===== src/rtl/alu_seq.sv =====
// Sequential RV32-style ALU: single-cycle ops complete in one cycle, while shifts
// iterate one bit per cycle through a small IDLE/SHIFT/DONE controller.
module alu_seq #(
    parameter int WIDTH = 32
) (
    input  logic             clk,
    input  logic             reset,
    input  logic             start,
    input  logic [3:0]       alu_op,
    input  logic [WIDTH-1:0] operand_a,
    input  logic [WIDTH-1:0] operand_b,
    input  logic [WIDTH-1:0] pc,
    output logic             ready,
    output logic             done,
    output logic [WIDTH-1:0] result,
    output logic             zero,
    output logic             lt,
    output logic             ltu,
    output logic             err
);

    localparam int SHW = $clog2(WIDTH);

    localparam logic [3:0] OP_ADD   = 4'b0000;
    localparam logic [3:0] OP_SUB   = 4'b0001;
    localparam logic [3:0] OP_SLL   = 4'b0010;
    localparam logic [3:0] OP_SLT   = 4'b0011;
    localparam logic [3:0] OP_SLTU  = 4'b0100;
    localparam logic [3:0] OP_XOR   = 4'b0101;
    localparam logic [3:0] OP_SRL   = 4'b0110;
    localparam logic [3:0] OP_SRA   = 4'b0111;
    localparam logic [3:0] OP_OR    = 4'b1000;
    localparam logic [3:0] OP_AND   = 4'b1001;
    localparam logic [3:0] OP_LUI   = 4'b1010;
    localparam logic [3:0] OP_AUIPC = 4'b1011;

    typedef enum logic [1:0] {
        IDLE  = 2'd0,
        SHIFT = 2'd1,
        DONE  = 2'd2
    } state_t;

    state_t           state_q;
    logic [3:0]       op_q;
    logic [WIDTH-1:0] sh_q;
    logic [SHW-1:0]   cnt_q;
    logic             ready_q;
    logic             done_q;
    logic             err_q;
    logic [WIDTH-1:0] result_q;
    logic             zero_q;
    logic             lt_q;
    logic             ltu_q;

    logic [SHW-1:0]   shamt_d;
    logic             is_shift_d;
    logic             lt_d;
    logic             ltu_d;
    logic [WIDTH-1:0] result_d;
    logic [WIDTH-1:0] step_d;

    // Shift ops return operand_a unchanged here; only the shamt=0 case uses this path.
    function automatic logic [WIDTH-1:0] alu_eval(
        input logic [3:0]       op,
        input logic [WIDTH-1:0] a,
        input logic [WIDTH-1:0] b,
        input logic [WIDTH-1:0] pcv
    );
        logic signed [WIDTH-1:0] a_s;
        logic signed [WIDTH-1:0] b_s;
        a_s = a;
        b_s = b;
        case (op)
            OP_ADD:   alu_eval = a + b;
            OP_SUB:   alu_eval = a - b;
            OP_SLL,
            OP_SRL,
            OP_SRA:   alu_eval = a;
            OP_SLT:   alu_eval = {{(WIDTH-1){1'b0}}, (a_s < b_s)};
            OP_SLTU:  alu_eval = {{(WIDTH-1){1'b0}}, (a < b)};
            OP_XOR:   alu_eval = a ^ b;
            OP_OR:    alu_eval = a | b;
            OP_AND:   alu_eval = a & b;
            OP_LUI:   alu_eval = b;
            OP_AUIPC: alu_eval = pcv + b;
            default:  alu_eval = '0;
        endcase
    endfunction

    function automatic logic op_undefined(input logic [3:0] op);
        op_undefined = (op > OP_AUIPC);
    endfunction

    function automatic logic [WIDTH-1:0] shift_one(
        input logic [3:0]       op,
        input logic [WIDTH-1:0] v
    );
        case (op)
            OP_SLL:  shift_one = {v[WIDTH-2:0], 1'b0};
            OP_SRA:  shift_one = {v[WIDTH-1], v[WIDTH-1:1]};
            default: shift_one = {1'b0, v[WIDTH-1:1]};
        endcase
    endfunction

    always_comb begin
        shamt_d    = operand_b[SHW-1:0];
        is_shift_d = (alu_op == OP_SLL) || (alu_op == OP_SRL) || (alu_op == OP_SRA);
        lt_d       = ($signed(operand_a) < $signed(operand_b));
        ltu_d      = (operand_a < operand_b);
        result_d   = alu_eval(alu_op, operand_a, operand_b, pc);
        step_d     = shift_one(op_q, sh_q);
    end

    always_ff @(posedge clk) begin
        if (reset) begin
            state_q  <= IDLE;
            op_q     <= '0;
            sh_q     <= '0;
            cnt_q    <= '0;
            ready_q  <= 1'b1;
            done_q   <= 1'b0;
            err_q    <= 1'b0;
            result_q <= '0;
            zero_q   <= 1'b1;
            lt_q     <= 1'b0;
            ltu_q    <= 1'b0;
        end else begin
            case (state_q)
                IDLE: begin
                    if (start) begin
                        op_q    <= alu_op;
                        lt_q    <= lt_d;
                        ltu_q   <= ltu_d;
                        ready_q <= 1'b0;
                        if (is_shift_d && (shamt_d != '0)) begin
                            sh_q    <= operand_a;
                            cnt_q   <= shamt_d;
                            state_q <= SHIFT;
                        end else begin
                            result_q <= result_d;
                            zero_q   <= (result_d == '0);
                            err_q    <= op_undefined(alu_op);
                            done_q   <= 1'b1;
                            state_q  <= DONE;
                        end
                    end
                end
                SHIFT: begin
                    sh_q  <= step_d;
                    cnt_q <= cnt_q - 1'b1;
                    // Last bit: publish the result together with the done pulse.
                    if (cnt_q == SHW'(1)) begin
                        result_q <= step_d;
                        zero_q   <= (step_d == '0);
                        done_q   <= 1'b1;
                        state_q  <= DONE;
                    end
                end
                DONE: begin
                    done_q  <= 1'b0;
                    err_q   <= 1'b0;
                    ready_q <= 1'b1;
                    state_q <= IDLE;
                end
                default: begin
                    done_q  <= 1'b0;
                    err_q   <= 1'b0;
                    ready_q <= 1'b1;
                    state_q <= IDLE;
                end
            endcase
        end
    end

    assign ready  = ready_q;
    assign done   = done_q;
    assign err    = err_q;
    assign result = result_q;
    assign zero   = zero_q;
    assign lt     = lt_q;
    assign ltu    = ltu_q;

endmodule


===== config.mk =====
export PLATFORM = asap7
export DESIGN_NAME = alu_seq
export DESIGN_NICKNAME = d
export VERILOG_FILES = /design/src/rtl/alu_seq.sv
export SDC_FILE = /design/constraint.sdc
export NUM_CORES = 1
export LEC_CHECK = 0
export BUFFER_PORTS_ARGS = -buffer_cell BUFx2_ASAP7_75t_R
export CAP_MARGIN = 20
export CORE_ASPECT_RATIO = 1.4
export CORE_MARGIN = 1
export CORE_UTILIZATION = 45
export CORNER = BC
export DETAILED_ROUTE_END_ITERATION = 7
export PLACE_DENSITY = 0.67
export SYNTH_ARGS = -nofsm -noshare
export SYNTH_HDL_FRONTEND = slang
export SYNTH_SLANG_ARGS = --single-unit

===== constraint.sdc =====
# times in ps, capacitances in fF
create_clock -name clk -period 1220 [get_ports clk]
set_input_delay 183 -clock clk [delete_from_list [all_inputs] [get_ports clk]]
set_output_delay 183 -clock clk [all_outputs]
set_load 1 [all_outputs]

==> results.ini, run 1 <==
[status]
outcome=finished, final reports clean

[detailed_routing]
wl_per_cell_um=3.236
viasPerCell=9.318
wl_mm=6.831
vias=19670
drtPass1Iterations=4
drt-initial-drc-count=575
drc=0
final_antenna_net_count=0

[sta]
hold_viol=0
final-setup-viol-count=0
worst_slew_pin_slew_ps=240.0
fmax_mhz=1427
tns_ps=0
holdWs_ps=40.30
grt_setup_unrepaired=no
finalCritPeriodShare_pct=57.45
report.final.slew_viol_count=0
skew_ps=3.952
slew_headroom_pct=25.01
min_period_ps=700.9

[synthesis]
synthCells=1937
async_flop_share_pct=0
ys_ff_latch=81
synth_top_area_share_pct=10.72
synth_top_area_cell=DFFHQNx1
synth_nets=2042
synth_cell_types=44
synth_area_um2=220.4
yosys_warnings=1
synth_ff_type=DFFHQNx1
syn_avg_cell_area_um2=0.1138
ys_seq_area_share_pct=10.72
synthTopCellsByArea=DFFHQNx1, AND2x2, AO21x1

[hold_path]
hp-start=result[17]
min_to=result[17]
min_path_type=reg -> reg
min_path_cells=1

[setup_path]
worstPathRequired_ps=1255
worstRegToRegCells=10
crit_arrival_ps=736
crit_path_start_kind=input port
end_kind=flip-flop
critical_path.top_delay_family=simple AND/OR/NAND/NOR gates
path_buf_inv=3
crit_path_max_fanout=46
critPathKind=in -> reg
path_cells=BUFx2, INVx2, BUFx3, AND3x1, AO22x1, AO221x1, AOI22x1, AND3x1, AND5x1, AND5x1, AND5x1, AND5x1, AND5x1, OA21x2
crit_top_cell=AND5x1
r2r-end=zero
max_stage_delay_ps=81
ff2ff_setup_slack_ps=780
reg2reg_from=state_q[1]
cp_slowest_cell=INVx2

[grt]
grt_usage_pct=13.47
globalRouteOverflowTotal=0
grt_pass1_wl_mm=9.934
grt_max_degree=61
grt_pass1_vias=17253

[final_layout]
final_common_cell=AND2x2
antennaDiodeCount=0
drive_above_1_share_pct=41.84
multiInputGateArea_um2=176.3
fin_nets=2019
instances_no_fill=2111
regArea_um2=23.62
fin_area_um2=226.8
fillers=2604
syn_to_final_growth_pct=2.911
layout_common_cells=AND2x2, AO21x1, INVx1, NAND2x1, BUFx2

[power_and_ir_drop]
power_density_nw_per_um2=2266
p_leak_nw=143.5
peakVddDrop_mv=0.9322
p_total_uw=514.0

[placement]
gp_congestion=0.6476
dp.cells=2095
numPortBuffers=140
dp_hpwl_mm=5.158
placed_area_um2=223.5

[clock_network]
htree_levels=3
cts_setup_buffers=0
cts_tree=done
root_buffer=BUFx8
numCtsBuffers=9
clock_sink_count=81
clockBufferDepth=2
holdBufCountCts=0
ctsResizeCount=0
clkTransAtPathRegs_ps=15
insertion_delay_ps=44

[run]
cap_violations=0

[floorplan]
die_y_um=28.18
ios=141
fp.dieW_um=20.70
design.die.area_um2=583.5
core_um2=482.9
start_util_pct=45.64
fp-row-count=96

## cell usage after synthesis (26+ instances only)
master    count
AO32x1       32
OR5x1        34
AOI211x1     43
OR2x2        39
OAI21x1      35
MAJx2        65
AND3x1       59
AOI21x1      53
AND2x2      166
DFFHQNx1     81
AND5x1       41
NAND2x1     146
OR3x1        51
AO21x1      162
NOR2x1       47
AO31x2       53
OA211x2      80
OA21x2       86
AO221x1      26
INVx1       146
XNOR2x2      66
OR4x1        31
AND4x1       76
OA31x2       27
BUFx2       182
## worst reg2reg max path: cells and delay by family, from the launching register on
family | cells | stage delay (ps)
compound gates | 1 | 16
simple gates | 8 | 317
flops | 1 | 89
buf+inv | 1 | 12
## report_power, final
| group | switching [mW] | internal [mW] |
|---|---|---|
| registers | 0.00735 | 0.114 |
| logic | 0.158 | 0.136 |
| clock network | 0.0448 | 0.0538 |
## flip-flops by register name, indices dropped and copies added (netlist names)
| signal | flops |
|---|---|
| done | 1 |
| op_q | 4 |
| result | 32 |
| sh_q | 32 |
| zero | 1 |
| err | 1 |
| ready | 1 |
| lt | 1 |
| ltu | 1 |
| cnt_q | 5 |
| state_q | 2 |
## metal layers
metal	GRT usage (%)	wire, um	up-vias
M7	0	0	-
M6	0	0	0
M3	29.79	3524	1494
M4	2.363	733	176
M2	29.12	2292	10844
M5	3.557	281	0
M1	-	-	7156
## final cells by class
cell class                      count  area share, %
Sequential cell                    81          10.41
Timing Repair Buffer              155          5.079
Tap cell                          192          2.469
Clock buffer                       11         0.9900
Multi-Input combinational cell   1520          77.76
Inverter                          147          2.848
Clock inverter                      5         0.4436
## how the worst max path moves through the flow
| stage | from | endpoint | slack [ps] | depth (start not counted) |
|---|---|---|---|---|
| after detailed placement | alu_op[3] | zero | 486 | 14 |
| after floorplan | alu_op[1] | zero | 624 | 17 |
| after CTS | alu_op[3] | zero | 537 | 14 |
| after global placement | alu_op[3] | zero | 487 | 14 |
| after global routing | alu_op[3] | zero | 512 | 14 |
| final | alu_op[3] | zero | 519 | 14 |
## through the flow
stage          setup WS, ps  utilization [%]
5_1_grt               512.3            46.97
3_3_place_gp          486.9            46.29
2_1_floorplan         624.5                -
6_report              519.1            46.97
4_1_cts               536.6            46.97
3_5_place_dp          486.2            46.29
## kinds of logic (layout without fill, tap and decap cells)
group | after synthesis | count (layout) | share of synthesized area (%)
simple gates | 705 | 705 | 30.18
flops | 81 | 81 | 10.72
xor+xnor | 81 | 81 | 5.895
compound gates | 667 | 667 | 39.87
buf+inv | 336 | 318 | 9.289
fa+ha+maj | 67 | 67 | 4.056
(Power assumes the default switching activity.)
==> run 2: changes to the inputs <==
PLACE_DENSITY = 0.69   (was 0.67)
clock period = 620 ps   (was 1220 ps; I/O delays follow)
==> run 2 against run 1 <==
Effect of this change:
- hold slack gained 0.59 ps
- utilization grew 0.17 points
- total power grew 94%
- non-clock buffer count grew 9
- via count grew 0.33%
- clock skew shrank 0.60 ps
- flip-flop and latch count is the same
- sequential power grew 98%
- sequential share of layout area is essentially flat
==> results.ini, run 2 (same netlist as run 1, synthesis figures left out) <==
[power_and_ir_drop]
p_leak_nw=144.2
peakVddDrop_mv=1.873
power_density_nw_per_um2=4392
p_total_uw=999.6

[floorplan]
ios=141
fp.dieW_um=20.70
design.die.area_um2=583.5
core_um2=482.9
fp-row-count=96
die_y_um=28.18
start_util_pct=45.64

[sta]
tns_ps=0
skew_ps=3.349
min_period_ps=497.4
report.final.slew_viol_count=0
fmax_mhz=2010
finalCritPeriodShare_pct=80.23
hold_viol=0
slew_headroom_pct=28.17
worst_slew_pin_slew_ps=229.8
grt_setup_unrepaired=no
holdWs_ps=40.89
final-setup-viol-count=0

[clock_network]
root_buffer=BUFx8
holdBufCountCts=0
ctsResizeCount=0
htree_levels=3
cts_tree=done
insertion_delay_ps=42
cts_setup_buffers=0
clkTransAtPathRegs_ps=14
clock_sink_count=81
numCtsBuffers=9
clockBufferDepth=2

[detailed_routing]
wl_m4_um=736
wl_per_cell_um=3.113
wl_m2_mm=2.170
wl_m3_mm=3.423
viasPerCell=9.309
drt-initial-drc-count=585
final_antenna_net_count=0
drc=0
vias=19735
wl_mm=6.600
drtPass1Iterations=4

[grt]
globalRouteOverflowTotal=0
grt_max_degree=86
grt_pass1_wl_mm=9.706
grt_pass1_vias=17288
grt_usage_pct=13.02

[hold_path]
hp-start=lt
min_path_type=reg -> reg

[setup_path]
worstSetupStartpoint=alu_op[0]
crit_end=zero
worstRegToRegCells=9
reg2reg_from=state_q[1]
worstPathRequired_ps=654
critPathKind=in -> reg
ff2ff_setup_slack_ps=238
crit_arrival_ps=531
end_kind=flip-flop
crit_path_max_fanout=56
r2r-end=zero
crit_path_start_kind=input port

[placement]
numPortBuffers=140
dp.cells=2104
gp_congestion=0.6225
dp_hpwl_mm=5.091

[final_layout]
final_common_cell=AND2x2
utilization_pct=47.13
fin_nets=2028
syn_to_final_growth_pct=3.275
layout_common_cells=AND2x2, AO21x1, INVx1, NAND2x1, BUFx2
drive_above_1_share_pct=42.12
instances_no_fill=2120
antennaDiodeCount=0

[status]
outcome=finished, final reports clean

[run]
cap_violations=0

run 2: cell types whose count changed in the layout (fill, tap and decap cells not counted), sizes merged:
cell,before,now
BUF,166,174
INV,150,151
run 2: worst min-delay path by stage:
stage                      end  slack (ps)  cells after the start
floorplan           result[12]          39                      1
global placement    result[21]          40                      1
detailed placement  result[24]          40                      1
CTS                 result[24]          41                      1
global route        result[17]          43                      1
finish                      lt          41                      1
run 2: layout make-up:
| class | count | area [um2] |
|---|---|---|
| fill | 2589 | 255.3 |
| multi-input combinational | 1520 | 176.3 |
| sequential | 81 | 23.62 |
| timing repair buffer | 164 | 12.48 |
| inverter | 147 | 6.459 |
| tap | 192 | 5.599 |
| clock buffer | 10 | 2.012 |
| clock inverter | 6 | 1.079 |
run 2: through the flow:
stage | instance area (um2) | worst slack, ps
after global placement | 224.5 | 73.53
after CTS | 227.6 | 119.8
final | 227.6 | 122.6
after global routing | 227.6 | 113.1
after floorplan | 220.4 | 114.5
after detailed placement | 224.5 | 69.77
run 2: power by group:
| group | total [mW] | switching [mW] | leakage (nW) | internal, mW |
|---|---|---|---|---|
| Combinational | 0.577 | 0.308 | 129 | 0.268 |
| Clock | 0.184 | 0.0880 | 2.37 | 0.0959 |
| Sequential | 0.239 | 0.0143 | 13.1 | 0.225 |
run 2: layer usage:
layer  global-route usage (%)  part of all wire, %  vias up
M1                          -                    -     7174
M2                      27.78                   33    10802
M3                      29.01                   52     1557
M4                      2.576                   11      196
M5                      3.275                  4.0        3
M6                          0                    0        3
M7                          0                0.061        -
run 2: worst max-delay path, stage by stage:
cell and delay (ps):
BUFx2 16, NAND2x2 13, BUFx3 47, OR3x1 24
BUFx3 32, AOI211x1 43, OR4x1 37, OAI21x1 22
OA31x2 29, AND5x1 29, AND5x1 32, AND5x1 31
AND5x1 31, AND5x1 30, OA21x2 16
==> run 3: changes to the inputs <==
clock period = 430 ps   (was 620 ps; I/O delays follow)
==> run 3 against run 2 <==
Effect of this change:
- count of clock-buffer cells in the layout is 1 higher
- clock power is 61% higher
- final cell count up 11%
- utilization increased by 4.4 points
- largest power group unchanged
- largest cell class unchanged
==> results.ini, run 3 (same netlist as run 1, synthesis figures left out) <==
[status]
outcome=finished, final reports clean

[final_layout]
utilization_pct=51.54
syn_to_final_growth_pct=12.93
layout_common_cells=BUFx3, AND2x2, AO21x1
multiInputGateArea_um2=176.4
regArea_um2=23.62
antennaDiodeCount=0
final_common_cell=BUFx3
fin_area_um2=248.9
instances_no_fill=2347
fillers=2641
drive_above_1_share_pct=48.35
fin_nets=2255

[floorplan]
fp-row-count=96
start_util_pct=45.64
core_um2=482.9
fp.dieW_um=20.70
design.die.area_um2=583.5
die_y_um=28.18
ios=141

[sta]
tns_ps=0
worst_slew_pin_slew_ps=239.8
grt_setup_unrepaired=no
min_period_ps=427.0
report.final.slew_viol_count=0
holdWs_ps=41.25
fin_ws_ps=3.040
hold_viol=0
final-setup-viol-count=0
slew_headroom_pct=25.07
skew_ps=2.992
finalCritPeriodShare_pct=99.29
fmax_mhz=2342

[setup_path]
worstPathRequired_ps=465
end_kind=flip-flop
crit_arrival_ps=462
worstRegToRegCells=12
r2r-end=zero
crit_path_max_fanout=63
crit_path_start_kind=input port
ff2ff_setup_slack_ps=107
reg2reg_from=op_q[0]
critPathKind=in -> reg

[grt]
grt_usage_pct=13.43
grt_max_degree=64
grt_pass1_wl_mm=10.04
grt_pass1_vias=18304
globalRouteOverflowTotal=0

[detailed_routing]
vias=20563
wl_m3_mm=3.512
drt-initial-drc-count=627
wl_per_cell_um=2.870
drtPass1Iterations=5
drc=0
viasPerCell=8.761
wl_m2_mm=2.141
wl_mm=6.735
final_antenna_net_count=0
wl_m4_um=738

[clock_network]
clockBufferDepth=2
insertion_delay_ps=43
cts_tree=done
htree_levels=3
numCtsBuffers=9
cts_setup_buffers=0
holdBufCountCts=0
root_buffer=BUFx8
clock_sink_count=81
ctsResizeCount=0
clkTransAtPathRegs_ps=15

[hold_path]
min_path_type=reg -> reg
hp-start=result[20]
min_path_cells=1
min_to=result[20]

[placement]
pre_cts_ws_ps=-49.26
dp.cells=2331
dp_hpwl_mm=5.409
placed_area_um2=245.2
gp_congestion=0.6185
numPortBuffers=140

[power_and_ir_drop]
power_frac_clock_pct=18.9
p_switching_uw=612.3
p_total_mw=1.565
p_leak_nw=164.6
power_frac_comb_pct=59.2
seq_power_share_pct=21.9
internal_power_uw=952.8
peakVddDrop_mv=2.846
p_sw_share_pct=39.12
power_density_nw_per_um2=6289

[run]
cap_violations=0

[run 3: cell types whose count changed in the layout (fill, tap and decap cells not counted), moves of 2 or more]
cell | previous run | this run
BUFx3 | 21 | 235
BUFx6f | 3 | 16
CKINVDCx6p67 | 0 | 2
INVx1 | 145 | 143
INVx2 | 2 | 4
INVx5 | 2 | 0
[run 3: worst max path at each step]
stage                    from    to  cells after the start
CTS                 alu_op[1]  zero                     15
detailed placement  alu_op[1]  zero                     15
global placement    alu_op[1]  zero                     15
floorplan           alu_op[1]  zero                     17
finish              alu_op[1]  zero                     15
global route        alu_op[1]  zero                     15
[run 3: power groups by stage]
stage               Clock (mW)  Combinational (mW)  Sequential, mW
finish                   0.296               0.927           0.343
global route             0.303               0.955           0.344
CTS                      0.294               0.919           0.343
detailed placement           0               0.917           0.351
global placement             0               0.910           0.351
floorplan                    0               0.708           0.349
[run 3: worst max-delay path, stage by stage]
cell     delay (ps)
BUFx2            16
BUFx3            35
INVx2            39
BUFx3            28
AND3x1           13
AO21x1           15
AO22x1           20
AOI22x1          13
AND3x1           19
AND5x1           32
AND5x1           29
AND5x1           27
AND5x1           27
AND5x1           28
OA21x2           16
[run 3: area by class of cell]
type,instances,area share [%]
Multi-Input combinational cell,1520,70.88
Clock buffer,11,0.9842
Tap cell,192,2.250
Inverter,147,2.607
Sequential cell,81,9.490
Clock inverter,5,0.4862
Timing Repair Buffer,391,13.30
[run 3: per-layer routing]
layer  track usage, %  share of wire [%]  vias up
M7                  0                  0        -
M6                  0              0.059        0
M1                  -                  -     7628
M5              4.149                5.0        4
M4              2.323                 11      227
M3              29.97                 52     1589
M2              28.19                 32    11115
